`config.mk`:
```
export PLATFORM = asap7
export DESIGN_NAME = green_ins_enc_flat
export DESIGN_NICKNAME = d
export VERILOG_FILES = /design/src/rtl/green_ins_enc_if.sv /design/src/rtl/green_ins_enc.sv /design/src/flat_wrapper.sv
export SDC_FILE = /design/constraint.sdc
export NUM_CORES = 1
export LEC_CHECK = 0
export ABC_AREA = 1
export BUFFER_PORTS_ARGS = -buffer_cell BUFx2_ASAP7_75t_R
export CAP_MARGIN = 20
export CORE_MARGIN = 1.5
export CORE_UTILIZATION = 30
export CORNER = WC
export DETAILED_ROUTE_END_ITERATION = 10
export GPL_TIMING_DRIVEN = 0
export PLACE_DENSITY = 0.5
export SLEW_MARGIN = 20
export SYNTH_ARGS = -nofsm -noshare
export SYNTH_HDL_FRONTEND = slang
export SYNTH_SLANG_ARGS = --single-unit
```
`constraint.sdc`:
```
# times in ps, capacitances in fF
create_clock -name clk -period 410 [get_ports clk]
set_input_delay 20.5 -clock clk [delete_from_list [all_inputs] [get_ports clk]]
set_output_delay 20.5 -clock clk [all_outputs]
set_load 10 [all_outputs]
```
`src/rtl/green_ins_enc_if.sv`:
```
// Command and instruction-bus bundle for the green instruction encoder.
//
// master : command source / instruction sink side (drives commands and ins_stall)
// slave  : the encoder (drives cmd_ready, the instruction word and status)
//
// Signals
//   cmd_valid  command present
//   cmd_ready  command can be accepted this cycle (combinational on ins_stall)
//   cmd_op     0=load, 1=store, 2=increment, 3=no-op
//   cmd_sel    register select, 0=RA, 1=RB
//   cmd_arg    11-bit operand
//   cmd_rep    extra repeats (0 = single word)
//   ins_out    16-bit instruction word to the decoder
//   ins_valid  ins_out holds a real word
//   ins_stall  sink cannot accept the current word
//   busy       command in progress
//   issued_cnt count of words accepted by the sink
interface green_ins_enc_if #(
  parameter int unsigned REP_W = 4
) ();

  logic             cmd_valid;
  logic             cmd_ready;
  logic [1:0]       cmd_op;
  logic             cmd_sel;
  logic [10:0]      cmd_arg;
  logic [REP_W-1:0] cmd_rep;
  logic [15:0]      ins_out;
  logic             ins_valid;
  logic             ins_stall;
  logic             busy;
  logic [15:0]      issued_cnt;

  modport master (
    output cmd_valid,
    output cmd_op,
    output cmd_sel,
    output cmd_arg,
    output cmd_rep,
    output ins_stall,
    input  cmd_ready,
    input  ins_out,
    input  ins_valid,
    input  busy,
    input  issued_cnt
  );

  modport slave (
    input  cmd_valid,
    input  cmd_op,
    input  cmd_sel,
    input  cmd_arg,
    input  cmd_rep,
    input  ins_stall,
    output cmd_ready,
    output ins_out,
    output ins_valid,
    output busy,
    output issued_cnt
  );

endinterface

```
`src/rtl/green_ins_enc.sv`:
```
// Instruction encoder/issuer for the green datapath.
//
// Accepts register commands over a valid/ready handshake and issues cmd_rep+1
// 16-bit instruction words per command to the green decoder. Store commands
// walk their address (arg) by one per issued word, wrapping at 11 bits. When no
// word is being issued the bus carries the no-op word 16'hF000.
//
// Ports
//   clk  system clock, rising edge
//   rst  synchronous active-high reset
//   bus  green_ins_enc_if.slave (command handshake, instruction bus, status)
//
// All bus outputs are functions of registered state only, except cmd_ready,
// which depends combinationally on ins_stall so a follow-on command can be
// taken in the same cycle the final word of the current one is consumed.
module green_ins_enc #(
  parameter int unsigned REP_W = 4
) (
  input  logic            clk,
  input  logic            rst,
  green_ins_enc_if.slave  bus
);

  localparam logic [1:0]  OpLoad  = 2'd0;
  localparam logic [1:0]  OpStore = 2'd1;
  localparam logic [1:0]  OpInc   = 2'd2;
  localparam logic [1:0]  OpNop   = 2'd3;
  localparam logic [15:0] IdleWord = 16'hF000;

  typedef enum logic [0:0] {StIdle, StIssue} state_e;

  state_e           state_q, state_d;
  logic [1:0]       op_q, op_d;
  logic             sel_q, sel_d;
  logic [10:0]      arg_q, arg_d;
  logic [REP_W-1:0] rem_q, rem_d;
  logic [15:0]      cnt_q, cnt_d;

  logic             last;
  logic             consume;
  logic             accept;
  logic             cmd_ready;
  logic [3:0]       opcode;

  // Next-state logic.
  always_comb begin
    state_d = state_q;
    op_d    = op_q;
    sel_d   = sel_q;
    arg_d   = arg_q;
    rem_d   = rem_q;
    cnt_d   = cnt_q;

    last      = (rem_q == '0);
    // ins_stall only matters while a word is actually presented.
    consume   = (state_q == StIssue) && !bus.ins_stall;
    cmd_ready = (state_q == StIdle) || (consume && last);
    accept    = bus.cmd_valid && cmd_ready;

    if (consume) begin
      cnt_d = cnt_q + 16'd1;
    end

    unique case (state_q)
      StIdle: begin
        if (accept) begin
          op_d    = bus.cmd_op;
          sel_d   = bus.cmd_sel;
          arg_d   = bus.cmd_arg;
          rem_d   = bus.cmd_rep;
          state_d = StIssue;
        end
      end
      StIssue: begin
        if (consume && !last) begin
          rem_d = rem_q - {{(REP_W-1){1'b0}}, 1'b1};
          if (op_q == OpStore) begin
            arg_d = arg_q + 11'd1;
          end
        end else if (accept) begin
          // Back-to-back: final word consumed and the next command taken in
          // the same cycle, so its first word follows with no idle gap.
          op_d    = bus.cmd_op;
          sel_d   = bus.cmd_sel;
          arg_d   = bus.cmd_arg;
          rem_d   = bus.cmd_rep;
          state_d = StIssue;
        end else if (consume) begin
          state_d = StIdle;
        end
      end
      default: begin
        state_d = StIdle;
      end
    endcase
  end

  // State register; reset discards any command in flight.
  always_ff @(posedge clk) begin
    if (rst) begin
      state_q <= StIdle;
      op_q    <= OpNop;
      sel_q   <= 1'b0;
      arg_q   <= 11'd0;
      rem_q   <= '0;
      cnt_q   <= 16'd0;
    end else begin
      state_q <= state_d;
      op_q    <= op_d;
      sel_q   <= sel_d;
      arg_q   <= arg_d;
      rem_q   <= rem_d;
      cnt_q   <= cnt_d;
    end
  end

  // Word encoding and status outputs.
  always_comb begin
    opcode = 4'b1111;
    unique case (op_q)
      OpLoad:  opcode = 4'b0000;
      OpStore: opcode = 4'b0001;
      OpInc:   opcode = 4'b0010;
      OpNop:   opcode = 4'b1111;
      default: opcode = 4'b1111;
    endcase

    bus.cmd_ready  = cmd_ready;
    bus.ins_valid  = (state_q == StIssue);
    bus.busy       = (state_q == StIssue);
    bus.issued_cnt = cnt_q;
    bus.ins_out    = (state_q == StIssue) ? {opcode, sel_q, arg_q} : IdleWord;
  end

endmodule

```
`src/flat_wrapper.sv`:
```
// flat-port wrapper written by rule: the top's interface ports become plain ports
module green_ins_enc_flat 
#(
  parameter int unsigned REP_W = 4
)
  (clk, rst, bus_cmd_valid, bus_cmd_op, bus_cmd_sel, bus_cmd_arg, bus_cmd_rep, bus_ins_stall, bus_cmd_ready, bus_ins_out, bus_ins_valid, bus_busy, bus_issued_cnt);
  green_ins_enc_if #(.REP_W(REP_W)) bus_i ();
  input  logic clk;
  input  logic rst;
  input wire logic [$bits(bus_i.cmd_valid)-1:0] bus_cmd_valid;
  input wire logic [$bits(bus_i.cmd_op)-1:0] bus_cmd_op;
  input wire logic [$bits(bus_i.cmd_sel)-1:0] bus_cmd_sel;
  input wire logic [$bits(bus_i.cmd_arg)-1:0] bus_cmd_arg;
  input wire logic [$bits(bus_i.cmd_rep)-1:0] bus_cmd_rep;
  input wire logic [$bits(bus_i.ins_stall)-1:0] bus_ins_stall;
  output wire logic [$bits(bus_i.cmd_ready)-1:0] bus_cmd_ready;
  output wire logic [$bits(bus_i.ins_out)-1:0] bus_ins_out;
  output wire logic [$bits(bus_i.ins_valid)-1:0] bus_ins_valid;
  output wire logic [$bits(bus_i.busy)-1:0] bus_busy;
  output wire logic [$bits(bus_i.issued_cnt)-1:0] bus_issued_cnt;
  assign bus_i.cmd_valid = bus_cmd_valid;
  assign bus_i.cmd_op = bus_cmd_op;
  assign bus_i.cmd_sel = bus_cmd_sel;
  assign bus_i.cmd_arg = bus_cmd_arg;
  assign bus_i.cmd_rep = bus_cmd_rep;
  assign bus_i.ins_stall = bus_ins_stall;
  assign bus_cmd_ready = bus_i.cmd_ready;
  assign bus_ins_out = bus_i.ins_out;
  assign bus_ins_valid = bus_i.ins_valid;
  assign bus_busy = bus_i.busy;
  assign bus_issued_cnt = bus_i.issued_cnt;
  green_ins_enc #(.REP_W(REP_W)) u_core (.clk(clk), .rst(rst), .bus(bus_i));
endmodule
```
==> summary.txt, run 1 <==
Power and ir drop
  – Power Dens Cells: 5640 nW/um^2
  – Worst VDD drop: 2270 uV
  – Leakage: 508 nW

Final layout
  – Area Overhead vs Synth: 36.2%
  – Finished layout cell area: 41.5 sq um
  – Commonest non-fill, non-tap cell in the layout: BUFx2
  – Commonest cells after routing, fill and taps aside: 102 x BUFx2, 35 x DFFHQNx1, 32 x INVx1, 31 x NAND2x1, 30 x AOI21x1
  – Register Area: 10.2 sq um
  – Layout Nets: 379
  – N_diodes: 0
  – Fillers: 557
  – Share of layout cells above drive strength 1: 42.2%
  – Area of the multi-input gates: 17.7 sq um

Timing
  – Worst Skew: 9.80 ps
  – Fin crit share: 96.4%
  – Final setup violation count: 0
  – TNS Setup: 0 ps
  – Slew Limit Fails: 0
  – RSZ-0062 raised after global routing: no
  – Hold Fails Final Rpt: 0
  – Max_slew headroom: 65.2%
  – Crit path time final: 395 ps
  – Fmax: 2.53 GHz
  – Worst-Margin Slew: 111 ps

Floorplanning
  – Ports: 57
  – Chip height: 13.1 microns
  – Die width: 13.1 microns
  – Core Rows: 36
  – Die ar.: 171 sq um
  – Initial Util: 31.2%
  – Core Area: 97.6 sq um

Place
  – PortBufs: 55
  – Post-DP Area: 36.6 sq um
  – Global placement routability congestion: 0.511
  – DP HPWL: 525 microns

CTS
  – Root Driver: BUFx2
  – CTS tree: done
  – Clk slew on worst S/H paths: 62 ps
  – Max Root-Sink Buffers: 2
  – CTS buffer count: 5
  – Clock Latency Late Sink: 82 ps
  – Htree depth: 2
  – TritonCTS Sinks: 35

Detailed routing
  – Initial DRT Pass Iterations: 2
  – Vias per Instance: 5.50
  – Routed len/inst: 1.58 microns
  – Antenna viol nets, final: 0
  – DRC Markers: 0
  – DR iter-0 viols: 18
  – Final WL: 679 microns
  – Via Count: 2,365

Synth
  – #FFs+latches synth: 35
  – Avg Cell Area, Syn: 0.121 sq um
  – Post-Syn Nets: 273
  – Post-synthesis cell area: 30.4 sq um
  – Top cells by area, synth: DFFHQNx1 34%, AOI21x1 11%, NAND2x1 9.2%
  – Sequential-to-total area share from yosys stat: 33.5%
  – Share of the synthesized area in the top cell type: 33.5%
  – Cells after Synth: 251
  – Synth cell types: 27
  – Count of warnings emitted by yosys: 1
  – Yosys top cell by area: DFFHQNx1

Run status
  – Status: complete, no violations

GRT
  – Global-route usage over all layers: 5.06%
  – Grt ovf: 0
  – Largest net degree at the start of global routing: 13
  – Vias in the first global route: 2,425
  – First-pass GRT wire length: 1.11 mm

Hold path
  – Hold wc startpoint: bus_cmd_rep[3]
  – Hold WC Path Type: primary input to flop

Critical path
  – Startpoint Class: flop
  – Worst r2r src: u_core.bus.busy$_SDFF_PP0_
  – CP required: 468 ps
  – Critical path class: flop to flop
  – Worst-path fanout max: 10
  – CP arrival: 453 ps
  – Crit path from: u_core.bus.busy$_SDFF_PP0_
  – Setup crit end kind: flop

Job
  – MaxCap Viol Count: 0
==> cell usage after synthesis <==
cell / instances
XOR2x2: 3
INVx2: 3
AND3x1: 10
NAND3x1: 3
OA21x2: 9
NOR2x1: 30
OR2x2: 1
AOI221x1: 1
BUFx6f: 2
DFFHQNx1: 35
NOR3x1: 2
INVx8: 1
XNOR2x2: 2
BUFx2: 4
AND2x2: 7
AO21x1: 22
NOR2x2: 4
AOI22x1: 4
NAND2x2: 2
OA211x2: 1
AOI21x1: 30
NAND2x1: 32
OR3x1: 1
OAI21x1: 7
BUFx4f: 1
INVx1: 32
BUFx3: 2
==> metal layers <==
metal / track usage [%] / routed length [microns] / share of wire (%) / up-vias
M4: 1.85 / 46 / 6.8 / 23
M1: - / - / - / 1016
M7: 0 / 0 / 0 / -
M5: 1.44 / 21 / 3.1 / 0
M6: 0 / 0 / 0 / 0
M3: 9.69 / 297 / 44 / 82
M2: 11.7 / 314 / 46 / 1244
==> report_power, final <==
part | switching [mW] | internal (mW) | total, mW
registers | 0.00472 | 0.0848 | 0.0896
clock network | 0.0300 | 0.0560 | 0.0860
logic | 0.0341 | 0.0235 | 0.0580
total | 0.0688 | 0.164 | 0.234
==> area by class of cell <==
| type | instances | area share [%] |
|---|---|---|
| timing repair buffer | 99 | 17.6 |
| inverter | 36 | 4.22 |
| clock buffer | 8 | 3.48 |
| tap | 72 | 5.07 |
| buffer | 9 | 2.22 |
| multi-input combinational | 171 | 42.8 |
| sequential | 35 | 24.6 |
==> through the flow <==
| stage | power [mW] | utilization (%) | cells | hold slack (ps) | setup WS, ps |
|---|---|---|---|---|---|
| 2_1_floorplan | 0.134 | - | 251 | 28.9 | -28.1 |
| 5_1_grt | 0.241 | 42.5 | 430 | 9.32 | 0.0420 |
| 6_report | 0.234 | 42.5 | 430 | 14.7 | 14.9 |
| 3_3_place_gp | 0.144 | 37.4 | 378 | 59.8 | -35.9 |
| 4_1_cts | 0.233 | 41.8 | 423 | 1.05 | 3.36 |
| 3_5_place_dp | 0.144 | 37.4 | 378 | 59.9 | -35.1 |
==> worst paths after layout <==
kind	cells past startpoint	endpoint	slack (ps)
max reg2reg	8	u_core.arg_q[6]$_SDFFE_PP0P_	15
min reg2reg	1	u_core.bus.issued_cnt[14]$_SDFFE_PP0P_	77
min	5	u_core.rem_q[3]$_SDFF_PP0_	15
max	8	u_core.arg_q[6]$_SDFFE_PP0P_	15
==> sequential cells by signal (all words and copies together), names as in the netlist <==
name                   count
u_core.op_q                2
u_core.bus.issued_cnt     16
u_core.rem_q               4
u_core.sel_q               1
u_core.arg_q              11
u_core.bus.busy            1
==> cells by family after synthesis <==
logic type	share of synthesized area (%)
compound gates	26.5
xor+xnor	2.64
buf+inv	8.53
flops	33.5
simple gates	28.8
==> critical path, stage by stage, from the launching register on <==
cell      delay [ps]
DFFHQNx1          92
BUFx6f            41
NOR2x2            30
OAI21x1           44
NOR2x2            23
AOI21x1           30
BUFx6f            49
AO21x1            40
AOI21x1           19
==> repair_timing <==
item / in CTS / in global routing
resized for setup: 2 / 5
setup buffers: 5 / 4
setup endpoints to repair: 16 / 15
endpoints found under the hold margin: 19 / 3
pin swaps: 1 / 3
hold buffers: 32 / 3
No activity file was read; power rests on OpenSTA's default activity.
==> run 2, diff against run 1 <==
--- a/config.mk
+++ b/config.mk
@@ -8,12 +8,14 @@
 export ABC_AREA = 1
 export BUFFER_PORTS_ARGS = -buffer_cell BUFx2_ASAP7_75t_R
 export CAP_MARGIN = 20
+export CELL_PAD_IN_SITES_DETAIL_PLACEMENT = 1
+export CELL_PAD_IN_SITES_GLOBAL_PLACEMENT = 1
 export CORE_MARGIN = 1.5
 export CORE_UTILIZATION = 30
 export CORNER = WC
 export DETAILED_ROUTE_END_ITERATION = 10
 export GPL_TIMING_DRIVEN = 0
-export PLACE_DENSITY = 0.5
+export PLACE_DENSITY = 0.62
 export SLEW_MARGIN = 20
 export SYNTH_ARGS = -nofsm -noshare
 export SYNTH_HDL_FRONTEND = slang
==> run 2 against run 1 <==
Net effect: critical path depth did not move; hold slack got worse by 13 ps; total power fell by 16%; critical endpoint is now u_core.arg_q[2]$_SDFFE_PP0P_; largest cell class unchanged; highest routed layer unchanged.
==> summary.txt, run 2 (synthesis gave the netlist of run 1 again) <==
Final layout
  – Max FFs per register: 16 (unchanged)
  – Util after Layout: 41.3% (was 42.5%)
  – Area Overhead vs Synth: 32.5% (was 36.2%)
  – Commonest cells after routing, fill and taps aside: 102 x BUFx2, 35 x DFFHQNx1, 32 x INVx1, 31 x NAND2x1, 30 x AOI21x1 (unchanged)
  – Share of layout cells above drive strength 1: 41.4% (was 42.2%)
  – Finished layout cell area: 40.3 sq um (was 41.5 sq um)
  – Commonest non-fill, non-tap cell in the layout: BUFx2 (unchanged)
  – N_diodes: 0 (unchanged)
  – Final Instance Count excl. Fillers: 425 (was 430)
  – Layout Nets: 374 (was 379)
  – Fillers: 677 (was 557)

CTS
  – CTS tree: done (unchanged)
  – Max Root-Sink Buffers: 2 (unchanged)
  – CTS buffer count: 5 (unchanged)
  – Clock Latency Late Sink: 77 ps (was 82 ps)
  – TritonCTS Sinks: 35 (unchanged)
  – Root Driver: BUFx2 (unchanged)
  – Htree depth: 2 (unchanged)
  – Clk slew on worst S/H paths: 52 ps (was 62 ps)

Job
  – MaxCap Viol Count: 0 (unchanged)

Power and ir drop
  – Worst VDD drop: 1550 uV (was 2270 uV)
  – Internal: 0.129 mW (was 0.164 mW)
  – Seq pwr share: 46.0% (was 38.4%)
  – Leakage: 483 nW (was 508 nW)
  – Power Dens Cells: 4840 nW/um^2 (was 5640 nW/um^2)
  – Clock Power Share: 24.7% (was 36.8%)
  – Switching Share: 33.7% (was 29.5%)
  – Logic pwr share: 29.2% (was 24.8%)
  – NetSw: 0.0658 mW (was 0.0688 mW)

Critical path
  – Worst r2r src: u_core.bus.busy$_SDFF_PP0_ (unchanged)
  – CP arrival: 452 ps (was 453 ps)
  – Startpoint Class: flop (unchanged)
  – CP max-delay cell: DFFHQNx1 (unchanged)
  – Worst-path fanout max: 10 (unchanged)
  – Crit-path leading delay family: compound AO/OA/AOI/OAI gates (unchanged)
  – CP required: 468 ps (about the same)
  – Worst path cell trace: BUFx6f > NOR2x2 > OAI21x1 > NOR2x2 > AOI21x1 > BUFx6f > AO21x1 > AOI21x1 (unchanged)
  – CP peak stage delay: 90 ps (was 92 ps)
  – Setup crit end kind: flop (unchanged)
  – Worst Path Buf+Inv: 2 (unchanged)
  – Crit path from: u_core.bus.busy$_SDFF_PP0_ (unchanged)
  – Critical path class: flop to flop (unchanged)

GRT
  – Global-route usage over all layers: 5.29% (was 5.06%)
  – Largest net degree at the start of global routing: 11 (was 13)
  – Vias in the first global route: 2,404 (was 2,425)
  – Grt ovf: 0 (unchanged)
  – First-pass GRT wire length: 1.14 mm (was 1.11 mm)

Detailed routing
  – Final WL: 707 microns (was 679 microns)
  – DR iter-0 viols: 28 (was 18)
  – Vias per Instance: 5.57 (was 5.50)
  – Routed len/inst: 1.66 microns (was 1.58 microns)
  – Initial DRT Pass Iterations: 2 (unchanged)
  – Via Count: 2,369 (was 2,365)
  – DRC Markers: 0 (unchanged)
  – Antenna viol nets, final: 0 (unchanged)

Place
  – Global placement routability congestion: 0.501 (was 0.511)
  – DP HPWL: 542 microns (was 525 microns)
  – Post-DP Area: 36.6 sq um (unchanged)
  – Placed instance count: 378 (unchanged)
  – PortBufs: 55 (unchanged)

Timing
  – Crit path time final: 394 ps (was 395 ps)
  – Max_slew headroom: 65.0% (was 65.2%)
  – Hold Fails Final Rpt: 0 (unchanged)
  – Fmax: 2.54 GHz (was 2.53 GHz)
  – Slew Limit Fails: 0 (unchanged)
  – Final setup violation count: 0 (unchanged)
  – Worst Skew: 6.49 ps (was 9.80 ps)
  – Worst-Margin Slew: 112 ps (was 111 ps)
  – Hold WS: 2.17 ps (was 14.7 ps)
  – RSZ-0062 raised after global routing: no (unchanged)
  – Fin crit share: 96.1% (was 96.4%)

Floorplanning
  – Core Rows: 36 (unchanged)
  – Die width: 13.1 microns (unchanged)
  – Die ar.: 171 sq um (unchanged)
  – Initial Util: 31.2% (unchanged)
  – Chip height: 13.1 microns (unchanged)
  – Ports: 57 (unchanged)
  – Core Area: 97.6 sq um (unchanged)

Run status
  – Status: complete, no violations (unchanged)

Hold path
  – Hold wc startpoint: bus_cmd_arg[10] (was bus_cmd_rep[3])
  – Hold WC Path Type: primary input to flop (unchanged)
## run 2: changes by cell type in the layout (fill, tap and decap cells not counted), sizes merged
cell / before / now
BUF: 116 / 111
## run 2: worst min-delay path: cells and delay by family
| family | cells | cell delay [ps] |
|---|---|---|
| AOI/OAI and AO/OA | 2 | 36 |
| buffers and inverters | 2 | 36 |
| and+or+nand+nor | 1 | 16 |
## run 2: layout make-up
class	instances	area, sq um	share of cell area, %
tap	72	2.10	5.21
clock buffer	8	0.714	1.77
buffer	9	0.904	2.24
sequential	35	10.2	25.3
inverter	36	1.75	4.34
timing repair buffer	94	6.90	17.1
multi-input combinational	171	17.7	44.0
## run 2: final timing paths
| path | depth (start not counted) | slack, ps | to |
|---|---|---|---|
| setup / recovery | 8 | 16 | u_core.arg_q[2]$_SDFFE_PP0P_ |
| hold / removal | 5 | 2 | u_core.arg_q[10]$_SDFFE_PP0P_ |
| setup reg to reg | 8 | 16 | u_core.arg_q[2]$_SDFFE_PP0P_ |
| hold reg to reg | 1 | 78 | u_core.bus.issued_cnt[14]$_SDFFE_PP0P_ |
## run 2: per-layer routing
layer,routed length [microns],up-vias,track usage (%)
M7,0,-,0
M6,0,0,0
M5,20,0,1.32
M4,50,28,2.28
M3,324,83,10.3
M2,311,1252,11.8
M1,-,1006,-
## run 2: power groups by stage
| stage | combinational, mW | clock (mW) | sequential (mW) |
|---|---|---|---|
| 5_1_grt | 0.0598 | 0.0511 | 0.0904 |
| 3_5_place_dp | 0.0505 | 0 | 0.0940 |
| 2_1_floorplan | 0.0408 | 0 | 0.0933 |
| 6_report | 0.0571 | 0.0482 | 0.0899 |
| 4_1_cts | 0.0563 | 0.0489 | 0.0901 |
| 3_3_place_gp | 0.0503 | 0 | 0.0940 |
## run 2: per-stage QoR
step / TNS (ps) / setup slack, ps / power, mW
2_1_floorplan: -230 / -28.1 / 0.134
3_3_place_gp: -476 / -37.7 / 0.144
3_5_place_dp: -433 / -34.0 / 0.144
4_1_cts: 0 / 0.579 / 0.195
5_1_grt: 0 / 0.817 / 0.201
6_report: 0 / 16.0 / 0.195
## run 2: repair_timing
action	4_1_cts	5_1_grt
pin swaps	1	2
endpoints found under the setup margin	16	8
resized for setup	4	2
endpoints found under the hold margin	18	0
setup buffers	4	4
hold buffers	31	0
==> run 3, diff against run 2 <==
--- a/config.mk
+++ b/config.mk
@@ -5,7 +5,7 @@
 export SDC_FILE = /design/constraint.sdc
 export NUM_CORES = 1
 export LEC_CHECK = 0
-export ABC_AREA = 1
+export ABC_AREA = 0
 export BUFFER_PORTS_ARGS = -buffer_cell BUFx2_ASAP7_75t_R
 export CAP_MARGIN = 20
 export CELL_PAD_IN_SITES_DETAIL_PLACEMENT = 1
@@ -14,6 +14,7 @@
 export CORE_UTILIZATION = 30
 export CORNER = WC
 export DETAILED_ROUTE_END_ITERATION = 10
+export GPL_ROUTABILITY_DRIVEN = 0
 export GPL_TIMING_DRIVEN = 0
 export PLACE_DENSITY = 0.62
 export SLEW_MARGIN = 20
==> run 3 against run 2 <==
Net effect: clock skew rose by 2.4 ps; hold slack improved by 2.6 ps; total power rose by 1.5%; synthesized cell count fell by 1.2%; wire length rose by 3.8%; non-clock buffer count rose by 19; design area rose by 0.33%; the flow now finishes with violations (setup timing); utilization rose by 0.58 points; clock power rose by 4%; critical path type unchanged; count of clock-buffer cells in the layout fell by 2; flip-flop and latch count did not move; first-iteration DRC count fell by 32%.
==> summary.txt, run 3 <==
Run status
  – Status: complete, but fails checks (was complete, no violations)
  – Failing checks: setup timing

Timing
  – Hold WS: 4.79 ps (was 2.17 ps)
  – Hold Fails Final Rpt: 0 (unchanged)
  – Max_slew headroom: 69.2% (was 65.0%)
  – Final Worst Setup Slack: -7.27 ps (was 16.0 ps)
  – Fmax: 2.40 GHz (was 2.54 GHz)
  – Slew Limit Fails: 0 (unchanged)
  – Final setup violation count: 3 (was 0)
  – Worst Skew: 8.87 ps (was 6.49 ps)
  – RSZ-0062 raised after global routing: yes (was no)
  – Worst-Margin Slew: 98.5 ps (was 112 ps)
  – Crit path time final: 417 ps (was 394 ps)
  – Fin crit share: 102% (was 96.1%)

Critical path
  – Setup crit end kind: flop (unchanged)
  – Startpoint Class: flop (unchanged)
  – Worst-path fanout max: 9 (was 10)
  – CP arrival: 481 ps (was 452 ps)
  – CP required: 473 ps (was 468 ps)
  – Critical path class: flop to flop (unchanged)

Power and ir drop
  – Clock Power Share: 25.2% (was 24.7%)
  – Power Dens Cells: 4900 nW/um^2 (was 4840 nW/um^2)
  – NetSw: 0.0650 mW (was 0.0658 mW)
  – Switching Share: 32.8% (was 33.7%)
  – Logic pwr share: 30.3% (was 29.2%)
  – Worst VDD drop: 1560 uV (was 1550 uV)
  – Leakage: 541 nW (was 483 nW)
  – Seq pwr share: 44.6% (was 46.0%)
  – Internal: 0.133 mW (was 0.129 mW)

GRT
  – Global-route usage over all layers: 5.37% (was 5.29%)
  – First-pass GRT wire length: 1.15 mm (was 1.14 mm)
  – Grt ovf: 0 (unchanged)
  – Largest net degree at the start of global routing: 13 (was 11)
  – Vias in the first global route: 2,428 (was 2,404)

Synth
  – Yosys top cell by area: DFFHQNx1 (unchanged)
  – Cells after Synth: 248 (was 251)
  – Post-synthesis cell area: 30.0 sq um (was 30.4 sq um)
  – Async SR Flop Fraction: 0% (unchanged)
  – Synth cell types: 37 (was 27)
  – #FFs+latches synth: 35 (unchanged)
  – Count of warnings emitted by yosys: 1 (unchanged)
  – Share of the synthesized area in the top cell type: 34.0% (was 33.5%)
  – Top FF cell, synth: DFFHQNx1 (unchanged)
  – Avg Cell Area, Syn: 0.121 sq um (about the same)
  – Top cells by area, synth: DFFHQNx1 34%, NOR2x1 6.4%, NAND2x1 6.1% (was DFFHQNx1 34%, AOI21x1 11%, NAND2x1 9.2%)
  – Commonest cells post-synth: 35 x DFFHQNx1, 30 x INVx1, 22 x NOR2x1 (was 35 x DFFHQNx1, 32 x INVx1, 32 x NAND2x1)
  – Post-Syn Nets: 270 (was 273)
  – Sequential-to-total area share from yosys stat: 34.0% (was 33.5%)
  – Cell with the most instances after synthesis: DFFHQNx1 (unchanged)

Job
  – MaxCap Viol Count: 0 (unchanged)

Final layout
  – Layout Nets: 373 (was 374)
  – Util after Layout: 41.9% (was 41.3%)
  – Commonest cells after routing, fill and taps aside: 111 x BUFx2, 35 x DFFHQNx1, 29 x INVx1, 22 x NOR2x1, 21 x NAND2x1 (was 102 x BUFx2, 35 x DFFHQNx1, 32 x INVx1, 31 x NAND2x1, 30 x AOI21x1)
  – Max FFs per register: 16 (unchanged)
  – Finished layout cell area: 40.4 sq um (was 40.3 sq um)
  – Fillers: 663 (was 677)
  – N_diodes: 0 (unchanged)
  – Area Overhead vs Synth: 34.8% (was 32.5%)
  – Share of layout cells above drive strength 1: 49.4% (was 41.4%)
  – Commonest non-fill, non-tap cell in the layout: BUFx2 (unchanged)

Detailed routing
  – Via Count: 2,474 (was 2,369)
  – Routed len/inst: 1.73 microns (was 1.66 microns)
  – Final WL: 734 microns (was 707 microns)
  – Initial DRT Pass Iterations: 2 (unchanged)
  – DRC Markers: 0 (unchanged)
  – Vias per Instance: 5.83 (was 5.57)
  – Antenna viol nets, final: 0 (unchanged)
  – DR iter-0 viols: 19 (was 28)

CTS
  – Clock Latency Late Sink: 82 ps (was 77 ps)
  – TritonCTS Sinks: 35 (unchanged)
  – Root Driver: BUFx2 (unchanged)
  – CTS tree: done (unchanged)
  – Clk slew on worst S/H paths: 61 ps (was 52 ps)
  – CTS buffer count: 5 (unchanged)
  – Htree depth: 2 (unchanged)
  – Max Root-Sink Buffers: 2 (unchanged)

Floorplanning
  – Ports: 57 (unchanged)
  – Core Area: 96.6 sq um (was 97.6 sq um)
  – Chip height: 13 microns (was 13.1 microns)
  – Die width: 13 microns (was 13.1 microns)
  – Die ar.: 169 sq um (was 171 sq um)
  – Initial Util: 31.1% (was 31.2%)
  – Core Rows: 36 (unchanged)

Hold path
  – Hold WC Path Type: primary input to flop (unchanged)

Place
  – PortBufs: 55 (unchanged)
  – Post-DP Area: 36.2 sq um (was 36.6 sq um)
  – DP HPWL: 539 microns (was 542 microns)
-- run 3: changes by cell type after synthesis, sizes merged, moves of 4 or more --
cell	before	now
INV	36	30
OR4	0	8
AOI21	30	10
AO21	22	8
NOR2	34	23
OR3	1	15
BUF	9	26
OA211	1	6
AO32	0	5
OR2	1	11
NAND2	34	21
AOI22	4	0
-- run 3: cell families after synthesis --
family	count (synthesis)	share of synthesized area, %
and+or+nand+nor	102	30.9
buffers and inverters	56	12.7
AOI/OAI and AO/OA	49	19.1
DFF	35	34.0
xor gates and xnor gates	6	3.30
-- run 3: path summary, 6_finish.rpt --
| kind | slack, ps | start | endpoint | depth (start not counted) |
|---|---|---|---|---|
| worst max-delay path | -7 | u_core.bus.issued_cnt[1]$_SDFFE_PP0P_ | u_core.bus.issued_cnt[13]$_SDFFE_PP0P_ | 6 |
| worst min-delay path | 5 | bus_cmd_rep[0] | u_core.rem_q[0]$_SDFF_PP0_ | 3 |
| worst max register to register | -7 | u_core.bus.issued_cnt[1]$_SDFFE_PP0P_ | u_core.bus.issued_cnt[13]$_SDFFE_PP0P_ | 6 |
| worst min register to register | 93 | u_core.bus.issued_cnt[3]$_SDFFE_PP0P_ | u_core.bus.issued_cnt[4]$_SDFFE_PP0P_ | 2 |
-- run 3: power groups by stage --
stage               clock network [mW]  logic, mW  registers, mW
global placement                     0     0.0514         0.0925
finish                          0.0499     0.0599         0.0883
global route                    0.0541     0.0627         0.0887
detailed placement                   0     0.0517         0.0925
floorplan                            0     0.0421         0.0918
CTS                             0.0512     0.0599         0.0883
-- run 3: worst max-delay path: stages, from the launching register on --
cell and delay [ps]:
DFFHQNx1 103, OR5x1 82, OR3x1 52, BUFx6f 33, OR4x1 66, NAND2x1 20
AND3x2 43
-- run 3: cell type report --
type | instances | area, sq um | area share (%)
flip-flops and latches | 35 | 10.2 | 25.2
repair buffers | 101 | 7.74 | 19.1
multi-input cells | 157 | 16.1 | 39.7
clock buffers | 6 | 0.569 | 1.41
well taps | 72 | 2.10 | 5.19
clock inverters | 2 | 0.175 | 0.433
inverters | 30 | 1.33 | 3.28
plain buffers | 21 | 2.26 | 5.59
-- run 3: what timing repair did --
action                                  in CTS  in global routing
hold endpoints to repair                    12                  1
gates cloned                                 0                  0
setup buffers                               17                  9
pin swaps                                   12                  8
endpoints found under the setup margin      25                 24
hold buffers                                19                  1
resized for setup                           17                  2
-- run 3: through the flow --
stage	std cells	worst slack [ps]	total power, mW	TNS (ps)
2_1_floorplan	248	-21.8	0.134	-85.6
3_3_place_gp	375	-39.0	0.144	-328
3_5_place_dp	375	-36.5	0.144	-335
4_1_cts	417	-24.9	0.199	-86.6
5_1_grt	424	-19.3	0.206	-50.2
6_report	424	-7.27	0.198	-9.97
-- run 3: routing by layer --
layer  up-vias  wire [microns]  GRT usage, %
M1        1024               -             -
M2        1324             329          12.1
M5           0              30          1.96
M7           -               0             0
M6           0               0             0
M4          31              46          2.10
M3          95             326          10.1
